===== config.mk =====
export PLATFORM = ihp-sg13g2
export DESIGN_NAME = design_select_mux
export DESIGN_NICKNAME = d
export VERILOG_FILES = /design/src/rtl/design_select_mux.sv
export SDC_FILE = /design/constraint.sdc
export NUM_CORES = 1
export LEC_CHECK = 0
export BUFFER_PORTS_ARGS = -buffer_cell sg13g2_buf_2
export CAP_MARGIN = 40
export CORE_MARGIN = 35
export CORE_UTILIZATION = 35
export DETAILED_ROUTE_END_ITERATION = 12
export MAX_ROUTING_LAYER = Metal4
export PLACE_DENSITY = 0.5
export SLEW_MARGIN = 20
export SYNTH_ARGS = -nofsm -noshare
export SYNTH_HDL_FRONTEND = slang
export SYNTH_SLANG_ARGS = --single-unit

===== constraint.sdc =====
create_clock -name clock -period 1.5 [get_ports clock]
set_input_delay 0.225 -clock clock [delete_from_list [all_inputs] [get_ports clock]]
set_output_delay 0.225 -clock clock [all_outputs]
set_load 0.02 [all_outputs]

===== src/rtl/design_select_mux.sv =====
//------------------------------------------------------------------------------
// design_select_mux : four design slots on shared I/O, one selected onto io_out
// Rev 1.0 - initial release
//------------------------------------------------------------------------------
`timescale 1ns/1ps
`default_nettype none

module design_select_mux #(
  parameter int IO_WIDTH = 12
) (
  input  logic                clock,
  input  logic                reset,
  input  logic [5:0]          des_sel,
  input  logic                hold_reset,
  input  logic                sync_inputs,
  input  logic [IO_WIDTH-1:0] io_in,
  output logic [IO_WIDTH-1:0] io_out
);

  localparam logic [5:0] C_SLOT_CNT = 6'd2;
  localparam logic [5:0] C_SLOT_SR  = 6'd3;

  logic [IO_WIDTH-1:0] sync1_q, sync1_d;
  logic [IO_WIDTH-1:0] sync2_q, sync2_d;
  logic [IO_WIDTH-1:0] cnt_q, cnt_d;
  logic [IO_WIDTH-1:0] sr_q, sr_d;
  logic [IO_WIDTH-1:0] din;
  logic                cnt_rst;
  logic                sr_rst;

  // Synchronizer runs regardless of sync_inputs so switching it on never
  // exposes stale data older than two cycles.
  always_comb begin
    sync1_d = io_in;
    sync2_d = sync1_q;
    din     = sync_inputs ? sync2_q : io_in;
  end

  always_comb begin
    cnt_rst = reset | (hold_reset & (des_sel != C_SLOT_CNT));
    sr_rst  = reset | (hold_reset & (des_sel != C_SLOT_SR));
  end

  // Counter wraps naturally at the bus width; din[1] picks the direction.
  always_comb begin
    cnt_d = cnt_q;
    if (cnt_rst) begin
      cnt_d = '0;
    end else if (din[0]) begin
      cnt_d = din[1] ? (cnt_q - 1'b1) : (cnt_q + 1'b1);
    end
  end

  always_comb begin
    sr_d = {sr_q[IO_WIDTH-2:0], din[0]};
    if (sr_rst) begin
      sr_d = '0;
    end
  end

  always_ff @(posedge clock) begin
    if (reset) begin
      sync1_q <= '0;
      sync2_q <= '0;
    end else begin
      sync1_q <= sync1_d;
      sync2_q <= sync2_d;
    end
    cnt_q <= cnt_d;
    sr_q  <= sr_d;
  end

  always_comb begin
    io_out = '0;
    case (des_sel)
      6'd0:    io_out = din;
      6'd1:    io_out = ~din;
      6'd2:    io_out = cnt_q;
      6'd3:    io_out = sr_q;
      default: io_out = '0;
    endcase
  end

endmodule

`default_nettype wire


==> flow_summary.toml, run 1 <==
[clock_tree]
cts-buffers-inserted = 9
cts.clk_slew.worst_paths_ns = 0.04
clockBufferDepth = 2
clk_latency_ns = 0.23
hold_buffers = 0
htreeDepth = 3
cts-root-buf = "buf_4"
cts_tree = "built"
cts_sinks = 48

[floorplanning]
core_mm2 = 0.0124
die_area_mm2 = 0.0337
initial_utilization = 0.364
nWellTaps = 0
placementRows = 29
die_h_um = 184
pin_count = 34
die_x_um = 184

[sta]
worst_slack_ns = 0.149
fin_hold_ws_ns = 0.154
drv_slew = 0
period_minus_slack_ns = 1.35
maxSlewHeadroom = 0.916
tightestPinTransition_ns = 0.211
finalHoldViolations = 0
fmax_mhz = 740
finalSetupTns_ns = 0
drv_fanout = 0
rsz0062_at_grt = "no"
setup_viol = 0
skew_ns = 0.00348
post-route-period-util = 0.901

[routing]
vias = 2008
post-route-drc-count = 0
ant_nets = 0
drt_iter0_drc = 88
drt_wl_total_mm = 8.93
dr_wl_metal3_mm = 4.20
wire_per_inst_um = 24.6
routed_via_density = 5.53
dr.pass1.iters = 4
wl_metal4_um = 67
drt-metal2-wl_mm = 4.66

[global_route]
grt_pass1_wl_mm = 14.0
grt_overflow = 0
grt_pass1_vias = 2170
antenna_found_initial = 0
grt.total_usage = 0.0512
grt_max_degree = 9

[logic_synthesis]
post_synth_instance_area_mm2 = 0.00452
ys_ff_latch = 48
synth_cell_types = 30
netlist_instances = 262
syn_area_per_cell_um2 = 17.3
synth.yosys.seq_area_share = 0.520
yosysWarnings = 1

[pwr]
ir_drop_uv = 4250
p_leak_nw = 455
power.density_mw_per_mm2 = 460
finalPower_mw = 2.49

[setup_path]
worst_setup_path_end_kind = "output pin"
r2r-start = "cnt_q[0]"
path_max_fanout = 8
cp.arrival_ns = 1.13
worstSetupPathType = "in -> out"
crit_start = "des_sel[2]"
path_cells = "buf_2 > nor4_2 > nor2b_2 > buf_8 > buf_1 > a221oi_1 > a21oi_1 > buf_2"
cpMaxStageDelayCell = "nor2b_2"
critPathLaunchType = "input pin"
worstPathRequired_ns = 1.27
cpMostUsedCell = "buf_2"
cpPeakStageDelay_ns = 0.17

[finish]
fin_area_mm2 = 0.00542
final_util = 0.436
final_cell_mix = "dfrbpq_1, tiehi, buf_2"
finalNonFillerCells = 363
diodes = 0
areaGrowthSynthToFinish_pct = 19.8
drive_gt1_frac = 0.154
fillers = 779
nets = 387

[worst_hold_path]
hold_class = "in -> reg"
hp-start = "io_in[4]"

[placement]
postPlaceCellArea_mm2 = 0.00527
place.gp.congestion = 0.599
port_buffers = 33
detailed_place_hpwl_mm = 7.11
place_ws_ns = 0.0338
dp.cells = 354

[run]
cap_violations = 0

[run_status]
status = "complete, no violations"
==> cell usage after synthesis <==
cell type	count	area, um2
a22oi_1	14	152
nand2_1	5	36.3
nand3_1	2	18.1
nor3_1	4	36.3
nor2b_1	35	318
nand2b_1	2	18.1
mux2_1	2	36.3
a221oi_1	12	174
and4_1	4	58.1
inv_1	7	38.1
nand3b_1	1	12.7
xnor2_1	7	102
nor4_1	4	43.5
xor2_1	4	58.1
buf_1	14	102
a21oi_2	1	14.5
dfrbpq_1	48	2350
nor2_1	15	109
buf_4	4	58.1
nand4_1	4	43.5
nor4_2	1	21.8
tiehi	1	7.26
nor3_2	1	16.3
o21ai_1	6	54.4
and3_1	4	50.8
a21oi_1	27	245
or3_1	1	12.7
a21o_1	12	152
and2_1	15	136
buf_2	5	45.4
==> layer usage <==
metal,global-route usage,part of all wire
Metal4,0,0.0075
Metal2,0.0839,0.52
Metal5,-,0
Metal3,0.0658,0.47
==> registers in the layout, indices dropped and copies added, names as in the netlist <==
name and cells:
cnt_q 12, sr_q 12, sync1_q 12, sync2_q 12
==> worst max-delay path, delay by kind of cell <==
family,cells,cell delay [ns]
simple gates,2,0.32
buf+inv,4,0.39
compound gates,2,0.19
==> worst paths after layout <==
kind / to / slack [ns] / cells past startpoint
worst max-delay path: io_out[11] / 0.15 / 8
worst min-delay path: sync1_q[4] / 0.15 / 2
worst max register to register: cnt_q[6] / 0.29 / 6
worst min register to register: sync2_q[3] / 0.26 / 1
==> cells by family after synthesis <==
group,after synthesis,synth area share
AO/OA/AOI/OAI,72,0.175
XOR/XNOR,11,0.0353
buffers and inverters,30,0.0538
flip-flops,48,0.520
multiplexers,2,0.00803
other,1,0.00161
AND/OR/NAND/NOR,98,0.206
==> layout make-up <==
type                            count  area [um2]  area share
Tie cell                           48         348      0.0643
Multi-Input combinational cell    183        1930       0.357
Inverter                            7        38.1     0.00703
Clock buffer                        9         131      0.0241
Timing Repair Buffer               68         615       0.114
Sequential cell                    48        2350       0.434
==> repair_timing <==
item	4_1_cts	5_1_grt
setup buffers	0	0
gates resized for setup	0	2
setup endpoints to repair	0	12
==> where the power goes <==
group          switching (mW)  internal (mW)
sequential             0.0144           1.77
clock                   0.270          0.221
combinational           0.123         0.0985
total                   0.407           2.09
Note: power is estimated with default switching activity, not from simulation.
==> run 2, diff against run 1 <==
CORE_UTILIZATION = 24   (was 35)
CTS_BUF_LIST = sg13g2_buf_8 sg13g2_buf_16   (was default)
PLACE_DENSITY = 0.37   (was 0.5)
==> flow_summary.toml, run 2 (synthesized netlist as in run 1, its figures left out) <==
[run_status]
status = "complete, no violations"

[clock_tree]
clockBufferDepth = 2
cts-root-buf = "buf_8"
cts_sinks = 48
clk_latency_ns = 0.18
cts-buffers-inserted = 9
cts.clk_slew.worst_paths_ns = 0.03
hold_buffers = 0
cts_tree = "built"
htreeDepth = 3

[run]
cap_violations = 0

[routing]
drt_wl_total_mm = 9.85
wl_metal4_um = 90
wire_per_inst_um = 26.8
ant_nets = 0
post-route-drc-count = 0
routed_via_density = 5.45
dr.pass1.iters = 4
drt_iter0_drc = 88
dr_wl_metal3_mm = 4.52
drt-metal2-wl_mm = 5.24
vias = 2007

[sta]
drv_fanout = 0
period_minus_slack_ns = 1.36
worst_slack_ns = 0.136
skew_ns = 0.00498
finalSetupTns_ns = 0
tightestPinTransition_ns = 0.266
post-route-period-util = 0.909
fin_hold_ws_ns = 0.208
maxSlewHeadroom = 0.894
rsz0062_at_grt = "no"
drv_slew = 0
fmax_mhz = 733
setup_viol = 0
finalHoldViolations = 0

[global_route]
antenna_found_initial = 0
grt_overflow = 0
grt_pass1_vias = 2204
grt_pass1_wl_mm = 15.3
grt_max_degree = 9
grt.total_usage = 0.0453

[setup_path]
worst_setup_path_end_kind = "output pin"
cpPeakStageDelay_ns = 0.16
cpMaxStageDelayCell = "nor2b_2"
path_cells = "buf_2 > nor4_2 > nor2b_2 > buf_8 > buf_2 > a221oi_1 > a21oi_1 > buf_2"
critPathBufInv = 4
r2r_cells = 5
cpMostUsedCell = "buf_2"
cp.arrival_ns = 1.14
path_max_fanout = 8
cp.depth = 8
path_delay_family = "buffers and inverters"
critPathLaunchType = "input pin"
worstPathRequired_ns = 1.27
worstSetupPathType = "in -> out"

[floorplanning]
die_x_um = 207
pin_count = 34
die_h_um = 207
die_area_mm2 = 0.0430
placementRows = 35
initial_utilization = 0.250
nWellTaps = 0
core_mm2 = 0.0181

[pwr]
power.share.sequential = 0.643
pwr-share-clk = 0.273
swShare = 0.165
finalPower_mw = 2.78
combPwrFrac = 0.084
p_sw_mw = 0.458
ir_drop_uv = 11500
intPower_mw = 2.32
power.density_mw_per_mm2 = 500
p_leak_nw = 799

[placement]
place.gp.congestion = 0.595
place_ws_ns = 0.0000417
detailed_place_hpwl_mm = 8.04
port_buffers = 33
dp.cells = 357
postPlaceCellArea_mm2 = 0.00531

[finish]
fillers = 1252
final_cell_mix = "dfrbpq_1, tiehi, buf_2"
nets = 392
areaGrowthSynthToFinish_pct = 22.9
diodes = 0
drive_gt1_frac = 0.160
final_util = 0.307
fin_area_mm2 = 0.00556
finalNonFillerCells = 368

[worst_hold_path]
whs_path_depth = 2
hold_class = "in -> reg"
## run 2: worst paths after layout
| path | to | start | slack, ns |
|---|---|---|---|
| worst min register to register | sync2_q[8] | sync1_q[8] | 0.26 |
| worst min-delay path | sync1_q[1] | io_in[1] | 0.21 |
| worst max register to register | cnt_q[10] | cnt_q[2] | 0.19 |
| worst max-delay path | io_out[9] | des_sel[2] | 0.14 |
## run 2: per-layer routing
| metal | vias up | global-route usage | part of all wire |
|---|---|---|---|
| Metal5 | - | - | 0 |
| Metal4 | 0 | 0 | 0.0091 |
| Metal3 | 20 | 0.0551 | 0.46 |
| Metal2 | 862 | 0.0781 | 0.53 |
| Metal1 | 1125 | - | - |
## run 2: area by class of cell
type                            instances  area [um2]  share of cell area
Multi-Input combinational cell        183        1940               0.349
Clock buffer                            9         212              0.0382
Timing Repair Buffer                   73         666               0.120
Inverter                                7        38.1             0.00686
Sequential cell                        48        2350               0.423
Tie cell                               48         348              0.0627
## run 2: power by group through the flow
| stage | Clock [mW] | Combinational, mW | Sequential [mW] |
|---|---|---|---|
| finish | 0.758 | 0.234 | 1.79 |
| global route | 0.836 | 0.266 | 1.79 |
| CTS | 0.799 | 0.237 | 1.79 |
| detailed placement | 0 | 0.236 | 1.80 |
| global placement | 0 | 0.236 | 1.80 |
| floorplan | 0 | 0.153 | 1.80 |
## run 2: repair_timing
| item | CTS | global route |
|---|---|---|
| endpoints found under the hold margin | 0 | 0 |
| endpoints found under the setup margin | 1 | 7 |
| resized for setup | 1 | 4 |
| pin swaps | 0 | 1 |
| setup buffers | 0 | 2 |
==> run 3, diff against run 2 <==
MAX_ROUTING_LAYER = default   (was Metal4)
==> flow_summary.toml, run 3 (synthesized netlist as in run 1, its figures left out) <==
[run_status]
status = "complete, no violations"

[clock_tree]
cts-root-buf = "buf_8"
cts_sinks = 48
clk_latency_ns = 0.17
hold_buffers = 0
clockBufferDepth = 2
cts.clk_slew.worst_paths_ns = 0.03
htreeDepth = 3
cts_tree = "built"
cts-buffers-inserted = 9

[global_route]
grt.total_usage = 0.0327
busiest_layer = "Metal2"
grt_pass1_wl_mm = 15.3
grt_util_metal3 = 0.0553
grtUsagemetal4 = 0
grt_max_degree = 9
grt_pass1_vias = 2204
grtUsagemetal2 = 0.0778
grt_overflow = 0
antenna_found_initial = 0

[worst_hold_path]
hp-start = "io_in[11]"
worstHoldEndpoint = "sync1_q[11]"
whs_path_depth = 2
hold_class = "in -> reg"

[floorplanning]
die_x_um = 207
nWellTaps = 0
core_mm2 = 0.0181
placementRows = 35
pin_count = 34
die_h_um = 207
die_area_mm2 = 0.0430
initial_utilization = 0.250

[placement]
detailed_place_hpwl_mm = 8.04
dp.cells = 357
port_buffers = 33
place.gp.congestion = 0.483

[routing]
drt-metal2-wl_mm = 5.26
vias = 2007
dr_wl_metal3_mm = 4.53
routed_via_density = 5.45
drt_iter0_drc = 84
wire_per_inst_um = 26.8
wl_metal4_um = 61
post-route-drc-count = 0
drt_wl_total_mm = 9.85
ant_nets = 0
dr.pass1.iters = 4

[finish]
nets = 392
diodes = 0
areaGrowthSynthToFinish_pct = 22.9
final_cell_mix = "dfrbpq_1, tiehi, buf_2"
fillers = 1252
finalNonFillerCells = 368
drive_gt1_frac = 0.160

[setup_path]
reg2reg_slack_ns = 0.21
worst_setup_path_end_kind = "output pin"
path_delay_family = "buffers and inverters"
worstSetupPathType = "in -> out"
critPathLaunchType = "input pin"
cpPeakStageDelay_ns = 0.16
worstPathRequired_ns = 1.27
critPathBufInv = 4
cpMostUsedCell = "buf_2"
r2r_cells = 5
path_cells = "buf_2 > nor4_2 > nor2b_2 > buf_8 > buf_2 > a221oi_1 > a21oi_1 > buf_2"
cp.arrival_ns = 1.14
r2r-start = "cnt_q[2]"
cpMaxStageDelayCell = "nor2b_2"
r2r_end = "cnt_q[10]"
path_max_fanout = 8

[sta]
drv_slew = 0
post-route-period-util = 0.910
rsz0062_at_grt = "no"
skew_ns = 0.00462
finalSetupTns_ns = 0
fmax_mhz = 732
tightestPinTransition_ns = 0.257
finalHoldViolations = 0
period_minus_slack_ns = 1.37
setup_viol = 0
maxSlewHeadroom = 0.898
drv_fanout = 0

[pwr]
p_sw_mw = 0.453
p_leak_nw = 799
intPower_mw = 2.32
combPwrFrac = 0.084
power.share.sequential = 0.644
ir_drop_uv = 11400
pwr-share-clk = 0.272
power.density_mw_per_mm2 = 499
swShare = 0.163

[run]
cap_violations = 0
==> run 3: cell counts in the layout (fill, tap and decap cells not counted) <==
Identical to the previous run, type by type.
==> run 3: how the worst max path moves through the flow <==
stage,start,endpoint,slack (ns),depth (start not counted)
after floorplan,des_sel[2],io_out[0],0.23,5
after global placement,des_sel[2],io_out[10],0.03,8
after detailed placement,des_sel[2],io_out[10],0.00004,8
after CTS,des_sel[2],io_out[10],0.002,8
after global routing,des_sel[2],io_out[9],0.04,8
final,des_sel[2],io_out[9],0.13,8
==> run 3: layout make-up <==
| type | count | area, um2 | area share |
|---|---|---|---|
| tie cells | 48 | 348 | 0.0627 |
| flip-flops and latches | 48 | 2350 | 0.423 |
| clock buffers | 9 | 212 | 0.0382 |
| repair buffers | 73 | 666 | 0.120 |
| inverters | 7 | 38.1 | 0.00686 |
| multi-input cells | 183 | 1940 | 0.349 |
==> run 3: per-stage QoR <==
stage | setup WS (ns) | instance area (um2) | hold WS, ns | utilization | power [mW]
final | 0.134 | 5560 | 0.209 | 0.307 | 2.77
after global routing | 0.0381 | 5560 | 0.187 | 0.307 | 2.89
after CTS | 0.00187 | 5520 | 0.191 | 0.305 | 2.82
after detailed placement | 0.0000417 | 5310 | 0.248 | 0.293 | 2.04
after global placement | 0.0253 | 5310 | 0.247 | 0.293 | 2.04
after floorplan | 0.229 | 4860 | 0.246 | - | 1.95
==> run 3: metal layers <==
metal,vias to the layer above,part of all wire
Metal1,1125,-
Metal2,864,0.53
Metal3,18,0.46
Metal4,0,0.0062
Metal5,-,0
==> run 3: timing repair <==
action	in CTS	in global routing
resized for setup	1	4
cloned	0	0
setup buffers	0	2
pin swaps	0	1
endpoints found under the setup margin	1	7
==> run 3: power groups by stage <==
stage	registers [mW]	logic [mW]	clock network (mW)
final	1.79	0.233	0.754
after global routing	1.79	0.266	0.834
after CTS	1.79	0.237	0.799
after detailed placement	1.80	0.236	0
after global placement	1.80	0.236	0
after floorplan	1.80	0.153	0
